### config.mk
export PLATFORM = asap7
export DESIGN_NAME = clkdiv_ctrl
export DESIGN_NICKNAME = d
export VERILOG_FILES = /design/src/rtl/clkdiv_ctrl.sv
export SDC_FILE = /design/constraint.sdc
export NUM_CORES = 1
export LEC_CHECK = 0
export BUFFER_PORTS_ARGS = -buffer_cell BUFx2_ASAP7_75t_R
export CORE_UTILIZATION = 50
export CORNER = BC
export DETAILED_ROUTE_END_ITERATION = 12
export HOLD_SLACK_MARGIN = 10.0
export PLACE_DENSITY = 0.78
export SYNTH_ARGS = -nofsm -noshare
export SYNTH_HDL_FRONTEND = slang
export SYNTH_SLANG_ARGS = --single-unit
### constraint.sdc
# times in ps, capacitances in fF
create_clock -name clk -period 680 [get_ports clk]
set_input_delay 136 -clock clk [delete_from_list [all_inputs] [get_ports clk]]
set_output_delay 136 -clock clk [all_outputs]
set_load 1 [all_outputs]
### src/rtl/clkdiv_ctrl.sv
// clkdiv_ctrl
// Run controller for the clock-divider timebase. Holds a programmable
// divide ratio, enables the divider datapath and emits a one-cycle tick
// every (div+1) clk cycles. It runs either continuously or for a burst of
// N ticks that ends with a one-cycle done pulse. Configuration is offered
// over a valid/ready handshake and is only accepted while idle.
//
// Optional feature macro: CLKDIV_CTRL_PAUSE_EN
//   When defined, adds input 'pause'. While paused in RUN/BURST the
//   prescaler and the burst remainder freeze, ena_out and tick are forced
//   low, and the state is held. stop still wins over pause.
//
// Ports:
//   clk        system clock, rising edge
//   rst        asynchronous active-high reset
//   cfg_valid  configuration offered
//   cfg_ready  configuration can be accepted (IDLE only)
//   cfg_div    divide ratio, tick period = cfg_div+1
//   cfg_burst  0 = continuous run, 1 = burst of cfg_count ticks
//   cfg_count  burst length in ticks
//   start      start request, acted on in IDLE only
//   stop       abort request, acted on in RUN/BURST
//   pause      (CLKDIV_CTRL_PAUSE_EN only) freeze counting
//   ena_out    divider enable, high while running
//   tick       one-cycle pulse at the end of each prescale period
//   busy       high in RUN, BURST or DONE
//   done       one-cycle pulse when a burst completes
//   tick_cnt   ticks issued since the last start, wraps silently

module clkdiv_ctrl #(
  parameter int DIV_W = 8,
  parameter int CNT_W = 16
) (
  input  logic             clk,
  input  logic             rst,
  input  logic             cfg_valid,
  output logic             cfg_ready,
  input  logic [DIV_W-1:0] cfg_div,
  input  logic             cfg_burst,
  input  logic [CNT_W-1:0] cfg_count,
  input  logic             start,
  input  logic             stop,
`ifdef CLKDIV_CTRL_PAUSE_EN
  input  logic             pause,
`endif
  output logic             ena_out,
  output logic             tick,
  output logic             busy,
  output logic             done,
  output logic [CNT_W-1:0] tick_cnt
);

  typedef enum logic [1:0] {
    S_IDLE  = 2'd0,
    S_RUN   = 2'd1,
    S_BURST = 2'd2,
    S_DONE  = 2'd3
  } state_t;

  state_t           r_state;
  state_t           w_nextState;

  logic [DIV_W-1:0] r_div;
  logic             r_burst;
  logic [CNT_W-1:0] r_count;
  logic [DIV_W-1:0] r_preCnt;
  logic [CNT_W-1:0] r_remain;
  logic [CNT_W-1:0] r_tickCnt;

  logic             w_isIdle;
  logic             w_active;
  logic             w_pause;
  logic             w_cfgFire;
  logic             w_startFire;
  logic             w_effBurst;
  logic [CNT_W-1:0] w_effCount;
  logic             w_tickDue;
  logic             w_tick;
  logic             w_lastTick;
  logic             w_advance;

`ifdef CLKDIV_CTRL_PAUSE_EN
  assign w_pause = pause;
`else
  assign w_pause = 1'b0;
`endif

  assign w_isIdle    = (r_state == S_IDLE);
  assign w_active    = (r_state == S_RUN) || (r_state == S_BURST);
  assign w_cfgFire   = cfg_valid && w_isIdle;
  assign w_startFire = start && w_isIdle;

  // A config offered in the same cycle as start must take effect for that
  // start, so the start path looks through to the incoming values.
  assign w_effBurst  = w_cfgFire ? cfg_burst : r_burst;
  assign w_effCount  = w_cfgFire ? cfg_count : r_count;

  // stop and pause both mask a due tick; stop additionally ends the run.
  assign w_tickDue   = w_active && (r_preCnt == r_div);
  assign w_tick      = w_tickDue && !stop && !w_pause;
  assign w_lastTick  = (r_state == S_BURST) && w_tick && (r_remain == CNT_W'(1));
  assign w_advance   = w_active && !stop && !w_pause;

  // State register.
  always_ff @(posedge clk or posedge rst) begin
    if (rst) begin
      r_state <= S_IDLE;
    end else begin
      r_state <= w_nextState;
    end
  end

  // Next-state logic. A zero-length burst goes straight to DONE so the
  // caller still gets its completion pulse without any ticks.
  always_comb begin
    w_nextState = r_state;
    case (r_state)
      S_IDLE: begin
        if (start) begin
          if (!w_effBurst) begin
            w_nextState = S_RUN;
          end else if (w_effCount != '0) begin
            w_nextState = S_BURST;
          end else begin
            w_nextState = S_DONE;
          end
        end
      end
      S_RUN, S_BURST: begin
        if (stop) begin
          w_nextState = S_IDLE;
        end else if (w_lastTick) begin
          w_nextState = S_DONE;
        end
      end
      S_DONE: begin
        w_nextState = S_IDLE;
      end
      default: begin
        w_nextState = S_IDLE;
      end
    endcase
  end

  // Output decode, all derived from the registered state and counters.
  always_comb begin
    cfg_ready = w_isIdle;
    busy      = !w_isIdle;
    ena_out   = w_active && !w_pause;
    tick      = w_tick;
    done      = (r_state == S_DONE);
    tick_cnt  = r_tickCnt;
  end

  // Configuration registers, only writable while idle.
  always_ff @(posedge clk or posedge rst) begin
    if (rst) begin
      r_div   <= '0;
      r_burst <= 1'b0;
      r_count <= '0;
    end else if (w_cfgFire) begin
      r_div   <= cfg_div;
      r_burst <= cfg_burst;
      r_count <= cfg_count;
    end
  end

  // Prescaler, tick counter and burst remainder. A start clears the run
  // counters; tick_cnt is otherwise left alone in IDLE so software can read
  // the final count after a stop or a completed burst.
  always_ff @(posedge clk or posedge rst) begin
    if (rst) begin
      r_preCnt  <= '0;
      r_remain  <= '0;
      r_tickCnt <= '0;
    end else if (w_startFire) begin
      r_preCnt  <= '0;
      r_tickCnt <= '0;
      r_remain  <= w_effCount;
    end else if (w_advance) begin
      if (w_tickDue) begin
        r_preCnt <= '0;
      end else begin
        r_preCnt <= r_preCnt + DIV_W'(1);
      end
      if (w_tick) begin
        r_tickCnt <= r_tickCnt + CNT_W'(1);
      end
      if (w_tick && (r_state == S_BURST)) begin
        r_remain <= r_remain - CNT_W'(1);
      end
    end
  end

endmodule

; ---- Word level (Yosys, flattened, before mapping)
; Cells that the tools add are included.
[totals]
latch_bits = 0
out_inout_bits = 21
ram_bits = 0
mem_count = 0
rom_bits = 0
ff_bits = 67
[op_classes]
add_sub_neg = 3
multipliers = 0
n_reduce_logical = 19
order_cmp = 0
div_mod_pow = 0
n_shift = 0
bitwise_logic = 0
mux = 17
n_eq_ne = 7
[op_table]
columns = operator, count
row1 = 16-bit two-way mux, 7
row2 = 8-bit two-way mux, 3
row3 = 16-bit by 1-bit adder with 16-bit output (second input constant), 1
row4 = 16-bit by 1-bit equality test with 1-bit output (second input constant), 1
row5 = 16-bit nonzero test, 1
row6 = 16-bit by 1-bit subtractor with 16-bit output (second input constant), 1
row7 = 8-bit by 1-bit adder with 8-bit output (second input constant), 1
row8 = 8-bit equality test, 1
row9 = 2-bit two-way mux, 4
row10 = 1-bit logical AND, 7
row11 = 2-bit case mux with 3 select lines, 1
row12 = 2-bit AND reduction, 3
row13 = 2-bit nonzero test, 3
row14 = 2-bit equality test (second input constant), 2
row15 = 3-bit != test (second input constant), 1
row16 = 2-bit by 1-bit equality test with 1-bit output (second input constant), 1
row17 = 1-bit zero test, 2
row18 = 2-bit zero test, 1
row19 = 1-bit two-way mux, 2
row20 = 2-bit != test (second input constant), 1
row21 = 2-bit OR reduction, 1
row22 = 1-bit logical OR, 1

; ---- Logic depth before layout (Yosys ltp)
; Gate-level depths: netlist of the first run.
[depth]
word_depth = 9
ltp_mapped = 8
mapped_depth_nobuf = 6

; ---- Worst setup path before layout of the first run
; OpenSTA, ideal clock, no wires.
[synth_path]
path_kind = in2out
startpoint = input stop
endpoint = output tick
path_slack_ps = 367.5
arrival_ps = 176.5
t_required_ps = 544.0
path_stages = 2
path_buffers = 0
cell_sequence = OR5x1 > NOR2x1
[synth_via]
elab_chain_cells = 2
[synth_rtl]
columns = element, line_no
row1 = start: declaration, 42  ; input logic stop,
row2 = 1-bit zero test, 100  ; assign w_tick = w_tickDue && !stop && !w_pause;
row3 = 1-bit logical AND, 100
row4 = end: declaration, 47  ; output logic tick,
; Every way passes these cells.

; ---- Worst setup path after layout of the first run
[layout_path]
startpoint = register r_state[0]
endpoint = output tick
[layout_via]
elab_chain_cells = 4
word_cells_on_any_way = 5
[layout_rtl]
columns = element, line_no
row1 = start: declaration, 60  ; state_t r_state;
row2 = start signal: assignment, 109  ; r_state <= w_nextState;
row3 = 2-bit by 1-bit equality test with 1-bit output or 2-bit equality test (tied branches), 89  ; assign w_active = (r_state == S_RUN) || (r_state == S_BURST);
row4 = 1-bit logical OR (*), 89
row5 = 1-bit logical AND (*), 99  ; assign w_tickDue = w_active && (r_preCnt == r_div);
row6 = 1-bit logical AND (*), 100
; Mark *: on every way between the ends. The rest lies on a longest branch, timed or not.

==> flow_summary_export.csv, run 1 <==
group,metric,value,unit
sta,period_share,55.6,%
layout,final_layout_size_suffix_gt1_share,29.4,%
grt,first_global_vias,3821,
critical_path,critical_path_class,"register to output port",
drt,drt_first_pass_iters,5,
worst_hold_path,hold_depth,1,
critical_path,ff2ff_setup_slack,379,ps
sta,maxSlewHeadroom,23.8,%
layout,stdcell_count,588,
critical_path,cp_cell_sequence,"XNOR2x1 -> OR5x1 -> NOR2x1 -> BUFx2",
sta,fin_crit,378,ps
grt,grt_usage,8.58,%
worst_hold_path,worstHoldPathType,"register to register",
critical_path,reg2reg_from,"r_state[0]",
critical_path,r2r_cells,6,
drt,wl,1100,µm
sta,setup_violations,0,
place,io_buffer_count,50,
grt,use_m2,20.0,%
place,hpwlAfterDp,818,µm
critical_path,cp.depth,4,
pwr,p_leak,32.1,nW
synth,yosys_warnings,1,
clock_tree,cts_setup_buffers,0,
die,design.die.area,162,µm²
place,placed_cells,572,
critical_path,critPathMaxFanout,13,
drt,via_per_inst,6.95,
grt,grt_start_max_net_pins,68,
sta,drv_slew,0,
critical_path,crit_buf_inv,1,
critical_path,crit_path_end_kind,"output port",
grt,grt_busiest_layer,"M2",
pwr,peakVddDrop,3570,µV
layout,diodes,0,
sta,max_freq,2640,MHz
worst_hold_path,min-delay-start,"tick_cnt[14]",
clock_tree,clkLatencyLatePin,47,ps
run,maxCapViolations,0,
critical_path,crit_path_max_incr_delay,78,ps
clock_tree,cts_hold_buf,0,
die,start_util,51.2,%
grt,use_m4,2.00,%
synth,synthCells,395,
clock_tree,cts_resized,0,
drt,vias,4087,
critical_path,r2r_end,"r_preCnt[0]",
run_status,status,"finished, final reports clean",
sta,tightest_slew,244,ps
synth,ys_seq_elements,67,
worst_hold_path,holdPathEnd,"tick_cnt[14]",
grt,grt_pass1_wl,1820,µm
sta,rsz0062_at_grt,"false",
clock_tree,htreeDepth,3,
synth,synth_cell_types,34,
place,gp_congestion,0.581,
layout,nNetsFinal,535,
synth,ys_seq_area_share,44.3,%
die,row_count,39,
synth,syn_area,57.4,µm²
die,num_io_pins,51,
clock_tree,cts_tree,"done",
layout,syn_to_final_growth,16.3,%
drt,initialDrtViolationCount,139,
grt,grt-ovfl-total,0,
clock_tree,cts_buffers,9,
grt,m3_usage,16.8,%
drt,ant_nets,0,
clock_tree,clockRootBuffer,"BUFx4",
sta,skew,3.14,ps
critical_path,cp.arrival,242,ps
die,die_w,12.7,µm
pwr,power.density,10100,nW/µm²
critical_path,start_kind,"register",
critical_path,cpLargestDelayFamily,"flip-flops",
sta,final_hold_viol_count,0,
clock_tree,cts_num_sinks,67,
drt,routedWlPerCell,1.88,µm
drt,drc_errors,0,
clock_tree,cts.path.max_buffers,2,
critical_path,required,544,ps
synth,avgSynthCellArea,0.145,µm²
sta,tns,0,ps
die,die_h,12.7,µm
pwr,finalPower,0.671,mW
die,core_area,112,µm²
clock_tree,clk_pin_slew,17,ps
critical_path,cp_slowest_cell,"DFFASRHQNx1",
-- cells in the mapped netlist --
master	instances	area share, %
DFFASRHQNx1	67	44
AOI22x1	1	0.25
AO22x1	3	0.69
INVx1	38	2.9
OR5x1	9	1.8
AND2x2	18	2.7
TIEHIx1	1	0.076
AO32x1	2	0.41
OR3x1	14	2.1
AOI211x1	3	0.92
NOR2x1	27	4.1
AO21x1	30	4.6
AND4x1	14	2.5
AND3x1	19	2.9
BUFx6f	1	0.25
AO31x2	1	0.41
BUFx2	11	1.4
XOR2x2	9	2.5
OR4x2	1	0.20
NAND3x1	3	0.84
BUFx3	5	0.76
XNOR2x2	14	3.9
AOI21x1	7	1.4
NOR3x1	2	0.56
OAI21x1	19	3.9
OA211x2	13	2.6
AND5x1	5	1.0
AO211x2	1	0.41
OA21x2	15	2.7
NAND2x1	21	3.2
OR3x2	1	0.18
XNOR2x1	1	0.31
OR4x1	9	1.6
OR2x2	10	1.5
-- cell type report --
class,instances,area (µm²)
timing repair buffer,50,3.65
clock buffer,14,1.76
tap,78,2.27
sequential,67,25.4
multi-input combinational,272,28.9
fill,581,45.3
clock inverter,2,0.175
inverter,38,1.68
tie,67,2.93
-- power by group --
part           switching [mW]  internal, mW  total (mW)
Sequential             0.0618         0.199       0.261
Clock                  0.0547        0.0667       0.121
Combinational           0.138         0.151       0.289
-- metal layers --
metal	part of all wire [%]	vias up	routed length, µm
M1	-	1533	-
M2	36	2247	401
M3	51	257	563
M4	8.7	50	96
M5	3.7	0	41
M6	0	0	0
M7	0	-	0
-- registers in the layout, summed over array words and instances (netlist names) --
signal and cells:
tick_cnt 16, r_count 16, r_burst 1, r_preCnt 8, r_state 2, r_remain 16, r_div 8
-- stage by stage --
step | cell area, µm² | util, % | hold WS (ps) | setup slack (ps)
final | 66.7 | 59.6 | 43.0 | 302
after global routing | 66.7 | 59.6 | 43.2 | 294
after CTS | 66.7 | 59.6 | 42.3 | 302
after detailed placement | 64.8 | 57.8 | 42.2 | 331
after global placement | 64.8 | 57.8 | 42.0 | 332
after floorplan | 60.2 | - | 40.4 | 367
-- cells in the final DEF (no fill, tap or decap) --
| cell | count |
|---|---|
| AND2x2 | 18 |
| AND3x1 | 19 |
| AND4x1 | 14 |
| AND5x1 | 5 |
| AO211x2 | 1 |
| AO21x1 | 30 |
| AO22x1 | 3 |
| AO31x2 | 1 |
| AO32x1 | 2 |
| AOI211x1 | 3 |
| AOI21x1 | 7 |
| AOI22x1 | 1 |
| BUFx12 | 3 |
| BUFx2 | 52 |
| BUFx4 | 9 |
| DFFASRHQNx1 | 67 |
| INVx1 | 37 |
| INVx2 | 1 |
| INVx3 | 1 |
| INVx5 | 1 |
| NAND2x1 | 21 |
| NAND3x1 | 3 |
| NOR2x1 | 27 |
| NOR3x1 | 2 |
| OA211x2 | 13 |
| OA21x2 | 15 |
| OAI21x1 | 19 |
| OR2x2 | 10 |
| OR3x1 | 14 |
| OR3x2 | 1 |
| OR4x1 | 9 |
| OR4x2 | 1 |
| OR5x1 | 9 |
| TIEHIx1 | 67 |
| XNOR2x1 | 1 |
| XNOR2x2 | 14 |
| XOR2x2 | 9 |
-- how the worst max path moves through the flow --
stage | slack (ps) | endpoint | from
final | 302 | tick | r_state[0]
after CTS | 302 | tick | r_state[0]
after global routing | 294 | tick | r_state[0]
after detailed placement | 331 | tick | stop
after floorplan | 367 | tick | stop
after global placement | 332 | tick | stop
-- cell families after synthesis --
family | Yosys count | share of synthesized area, %
simple gates | 153 | 25.3
compound gates | 95 | 18.3
flops | 67 | 44.3
buf+inv | 55 | 5.31
xor+xnor | 24 | 6.74
other cells | 1 | 0.0763
Power figures use the tool's default switching activity.
==> run 2, diff against run 1 <==
==> constraint.sdc (replaced) <==
# times in ps, capacitances in fF
create_clock -name clk -period 370 [get_ports clk]
set_input_delay 74 -clock clk [delete_from_list [all_inputs] [get_ports clk]]
set_output_delay 74 -clock clk [all_outputs]
set_load 1 [all_outputs]
==> flow_summary_export.csv, run 2 (synthesis gave the netlist of run 1 again) <==
group,metric,value,unit
clock_tree,htreeDepth,3,
critical_path,ff2ff_setup_slack,83,ps
clock_tree,cts_tree,"done",
worst_hold_path,holdPathEnd,"r_div[0]",
place,placed_area,65.0,µm²
worst_hold_path,min-delay-start,"cfg_div[0]",
sta,setup_violations,0,
grt,grt_pass1_wl,1810,µm
layout,final_cell_mix,"DFFASRHQNx1, TIEHIx1, BUFx2, INVx1, AO21x1",
critical_path,crit_buf_inv,1,
critical_path,r2r_end,"r_preCnt[2]",
sta,drv_slew,0,
drt,dr_wl_m4,88,µm
run,maxCapViolations,0,
drt,highest_layer,"M5",
critical_path,critical_path_class,"register to output port",
die,die_w,12.7,µm
grt,first_global_vias,3740,
drt,drc_errors,0,
clock_tree,cts_setup_buffers,0,
clock_tree,cts.path.max_buffers,2,
drt,drt_first_pass_iters,3,
critical_path,cp_cell_sequence,"XNOR2x1 -> OR5x1 -> NOR2x1 -> BUFx2",
sta,tns,0,ps
layout,fillers,621,
pwr,peakVddDrop,7690,µV
critical_path,r2r_cells,6,
die,core_area,112,µm²
layout,nNetsFinal,537,
die,row_count,39,
drt,wl_m3,558,µm
sta,holdWs,38.5,ps
place,hpwlAfterDp,838,µm
layout,design_area,66.5,µm²
sta,fin_crit,314,ps
clock_tree,clkLatencyLatePin,47,ps
clock_tree,cts_hold_buf,0,
drt,ant_nets,0,
drt,wl_m2,424,µm
worst_hold_path,hold_depth,2,
sta,rsz0062_at_grt,"false",
clock_tree,clk_pin_slew,19,ps
critical_path,setup.worst_path.start,"r_state[0]",
die,design.die.area,162,µm²
grt,grt_start_max_net_pins,68,
grt,grt-ovfl-total,0,
drt,initialDrtViolationCount,137,
die,die_h,12.7,µm
place,gp_congestion,0.557,
sta,max_freq,3180,MHz
critical_path,crit_path_end_kind,"output port",
sta,maxSlewHeadroom,27.6,%
drt,wl,1100,µm
pwr,power.density,18000,nW/µm²
worst_hold_path,worstHoldPathType,"input pin to register",
layout,final_layout_size_suffix_gt1_share,29.7,%
critical_path,crit_path_max_incr_delay,77,ps
critical_path,critPathMaxFanout,13,
clock_tree,cts_num_sinks,67,
critical_path,start_kind,"register",
sta,skew,3.68,ps
die,num_io_pins,51,
grt,grt_usage,8.55,%
die,start_util,51.2,%
critical_path,reg2reg_from,"r_state[0]",
pwr,p_leak,31.8,nW
drt,vias,4107,
critical_path,cpLargestDelayFamily,"flip-flops",
critical_path,cp.arrival,240,ps
run_status,status,"finished, final reports clean",
sta,tightest_slew,232,ps
clock_tree,cts_resized,0,
sta,period_share,84.9,%
layout,syn_to_final_growth,16.0,%
sta,final_hold_viol_count,0,
drt,routedWlPerCell,1.87,µm
place,io_buffer_count,50,
drt,via_per_inst,6.96,
clock_tree,clockRootBuffer,"BUFx4",
critical_path,required,296,ps
clock_tree,cts_buffers,9,
critical_path,cp_slowest_cell,"DFFASRHQNx1",
layout,diodes,0,
run 2: cell count changes in the layout (fill, tap and decap cells not counted), sizes merged:
cell,change
BUF,-2
INV,+4
run 2: through the flow:
stage | std cells | utilization, % | worst slack [ps] | power, mW
after floorplan | 461 | - | 146 | 0.948
after global placement | 574 | 58.0 | 95.1 | 1.00
after detailed placement | 574 | 58.0 | 90.9 | 1.01
after CTS | 590 | 59.4 | 56.0 | 1.19
after global routing | 590 | 59.4 | 46.1 | 1.23
final | 590 | 59.4 | 55.8 | 1.19
run 2: worst max-delay path by stage:
stage	endpoint	slack [ps]	cells past startpoint
3_5_place_dp	r_preCnt[2]	91	6
3_3_place_gp	tick_cnt[7]	95	5
2_1_floorplan	tick_cnt[10]	146	7
5_1_grt	tick	46	4
6_report	tick	56	4
4_1_cts	tick	56	4
run 2: final cells by class:
class	instances	area (µm²)	area share, %
Multi-Input combinational cell	272	28.9	43.4
Sequential cell	67	25.4	38.2
Timing Repair Buffer	52	3.82	5.74
Tie cell	67	2.93	4.40
Tap cell	78	2.27	3.42
Inverter	38	1.68	2.52
Clock buffer	10	1.09	1.64
Clock inverter	6	0.481	0.723
run 2: layer usage:
| metal | vias up | global-route usage, % |
|---|---|---|
| M1 | 1538 | - |
| M2 | 2293 | 20.3 |
| M3 | 233 | 17.1 |
| M4 | 43 | 2.20 |
| M5 | 0 | 2.34 |
| M6 | 0 | 0 |
| M7 | - | 0 |
run 2: power by group:
| group | total (mW) | switching, mW | internal [mW] |
|---|---|---|---|
| sequential | 0.479 | 0.113 | 0.366 |
| clock | 0.186 | 0.106 | 0.0795 |
| combinational | 0.530 | 0.256 | 0.274 |
| total | 1.19 | 0.475 | 0.720 |
==> run 3, diff against run 2 <==
--- a/config.mk
+++ b/config.mk
@@ -10,7 +10,7 @@
 export CORNER = BC
 export DETAILED_ROUTE_END_ITERATION = 12
 export HOLD_SLACK_MARGIN = 10.0
-export PLACE_DENSITY = 0.78
+export PLACE_DENSITY = 0.8
 export SYNTH_ARGS = -nofsm -noshare
 export SYNTH_HDL_FRONTEND = slang
 export SYNTH_SLANG_ARGS = --single-unit
==> constraint.sdc (replaced) <==
# times in ps, capacitances in fF
create_clock -name clk -period 250 [get_ports clk]
set_input_delay 50 -clock clk [delete_from_list [all_inputs] [get_ports clk]]
set_output_delay 50 -clock clk [all_outputs]
set_load 1 [all_outputs]
==> flow_summary_export.csv, run 3 (synthesis gave the netlist of run 1 again) <==
group,metric,value,unit
drt,wl,1160,µm
place,hpwlAfterDp,891,µm
critical_path,endpoint,"tick",
die,core_area,112,µm²
grt,grt_usage,8.89,%
pwr,peakVddDrop,9100,µV
grt,grt_start_max_net_pins,36,
layout,syn_to_final_growth,20.1,%
critical_path,cp.arrival,194,ps
sta,setup_violations,0,
layout,stdcell_count,612,
place,placed_area,66.5,µm²
clock_tree,cts.path.max_buffers,2,
run,maxCapViolations,0,
layout,diodes,0,
critical_path,start_kind,"register",
grt,grt_pass1_wl,1870,µm
die,die_w,12.7,µm
sta,rsz0062_at_grt,"false",
drt,initialDrtViolationCount,80,
critical_path,r2r_cells,5,
grt,use_m2,20.0,%
grt,use_m4,2.03,%
sta,drv_slew,0,
die,start_util,51.2,%
layout,fillers,597,
clock_tree,cts_hold_buf,0,
place,dp_slack,4.36,ps
grt,grt_busiest_layer,"M2",
drt,drc_errors,0,
pwr,power.density,27000,nW/µm²
critical_path,required,200,ps
layout,nNetsFinal,561,
critical_path,setup.worst_path.start,"r_preCnt[2]",
run_status,status,"finished, final reports clean",
die,design.die.area,162,µm²
critical_path,cp.depth,4,
drt,vias,4264,
clock_tree,htreeDepth,3,
grt,grt-ovfl-total,0,
drt,drt_first_pass_iters,4,
sta,max_freq,4100,MHz
critical_path,cp_slowest_cell,"OR5x2",
critical_path,reg2reg_from,"r_preCnt[2]",
critical_path,critical_path_class,"register to output port",
die,row_count,39,
drt,routedWlPerCell,1.89,µm
sta,period_share,97.5,%
worst_hold_path,worstHoldPathType,"input pin to register",
layout,final_layout_size_suffix_gt1_share,32.8,%
layout,fin_util,61.5,%
clock_tree,clockRootBuffer,"BUFx4",
drt,ant_nets,0,
pwr,p_leak,34.6,nW
die,die_h,12.7,µm
sta,timing.final.ws_setup,6.30,ps
sta,final_hold_viol_count,0,
sta,maxSlewHeadroom,73.6,%
sta,skew,3.34,ps
critical_path,ff2ff_setup_slack,14,ps
place,io_buffer_count,50,
critical_path,r2r_end,"tick_cnt[7]",
sta,tns,0,ps
grt,first_global_vias,3893,
clock_tree,cts_buffers,9,
critical_path,cp_cell_sequence,"XOR2x2 -> OR5x2 -> NOR2x1 -> BUFx2",
critical_path,cpLargestDelayFamily,"simple AND/OR/NAND/NOR gates",
sta,fin_crit,244,ps
layout,design_area,68.9,µm²
die,num_io_pins,51,
clock_tree,cts_num_sinks,67,
grt,m3_usage,18.5,%
critical_path,crit_path_end_kind,"output port",
critical_path,critPathMaxFanout,7,
clock_tree,cts_tree,"done",
place,gp_congestion,0.578,
layout,final_cell_mix,"DFFASRHQNx1, TIEHIx1, BUFx2, INVx1, AO21x1",
sta,tightest_slew,84.5,ps
clock_tree,clk_pin_slew,17,ps
drt,via_per_inst,6.97,
clock_tree,clkLatencyLatePin,47,ps
critical_path,crit_buf_inv,1,
critical_path,crit_path_max_incr_delay,49,ps
place,placed_cells,591,
run 3: cell type report:
cell class	instances	area [µm²]	share of cell area, %
multi-input combinational	272	28.9	41.9
timing repair buffer	76	5.98	8.68
clock inverter	1	0.0729	0.106
tap	78	2.27	3.30
sequential	67	25.4	36.9
clock buffer	13	1.68	2.43
inverter	38	1.68	2.43
tie	67	2.93	4.25
run 3: routing by layer:
metal	up-vias	wire length [µm]
M2	2337	402
M1	1584	-
M6	0	0
M3	293	600
M7	-	0
M4	50	115
M5	0	39
run 3: report_power, final:
group / switching (mW) / internal, mW
sequential: 0.131 / 0.541
combinational: 0.432 / 0.448
clock: 0.139 / 0.168
run 3: how the worst min path moves through the flow:
stage / from / to / slack [ps] / cells after the start
finish: cfg_div[4] / r_div[4] / 16 / 2
global route: cfg_div[4] / r_div[4] / 14 / 2
CTS: cfg_div[1] / r_div[1] / 16 / 2
detailed placement: tick_cnt[14] / tick_cnt[14] / 44 / 1
global placement: tick_cnt[14] / tick_cnt[14] / 42 / 1
floorplan: tick_cnt[14] / tick_cnt[14] / 40 / 1
run 3: worst reg2reg max path: cells and delay by family (launching register included):
| kind | cells | stage delay, ps |
|---|---|---|
| xor gates and xnor gates | 2 | 57 |
| DFF | 1 | 45 |
| and+or+nand+nor | 3 | 121 |
run 3: stage by stage:
stage | hold WS (ps) | power (mW)
final | 16.2 | 1.86
after floorplan | 40.4 | 1.40
after global placement | 42.2 | 1.53
after CTS | 15.9 | 1.85
after global routing | 13.7 | 1.91
after detailed placement | 43.7 | 1.54
run 3: what timing repair did:
item                                    CTS  global route
gates resized for setup                   1             0
gates cloned                              0             0
endpoints found under the setup margin    1             1
setup buffers                             2             5
pin swaps                                 0             1
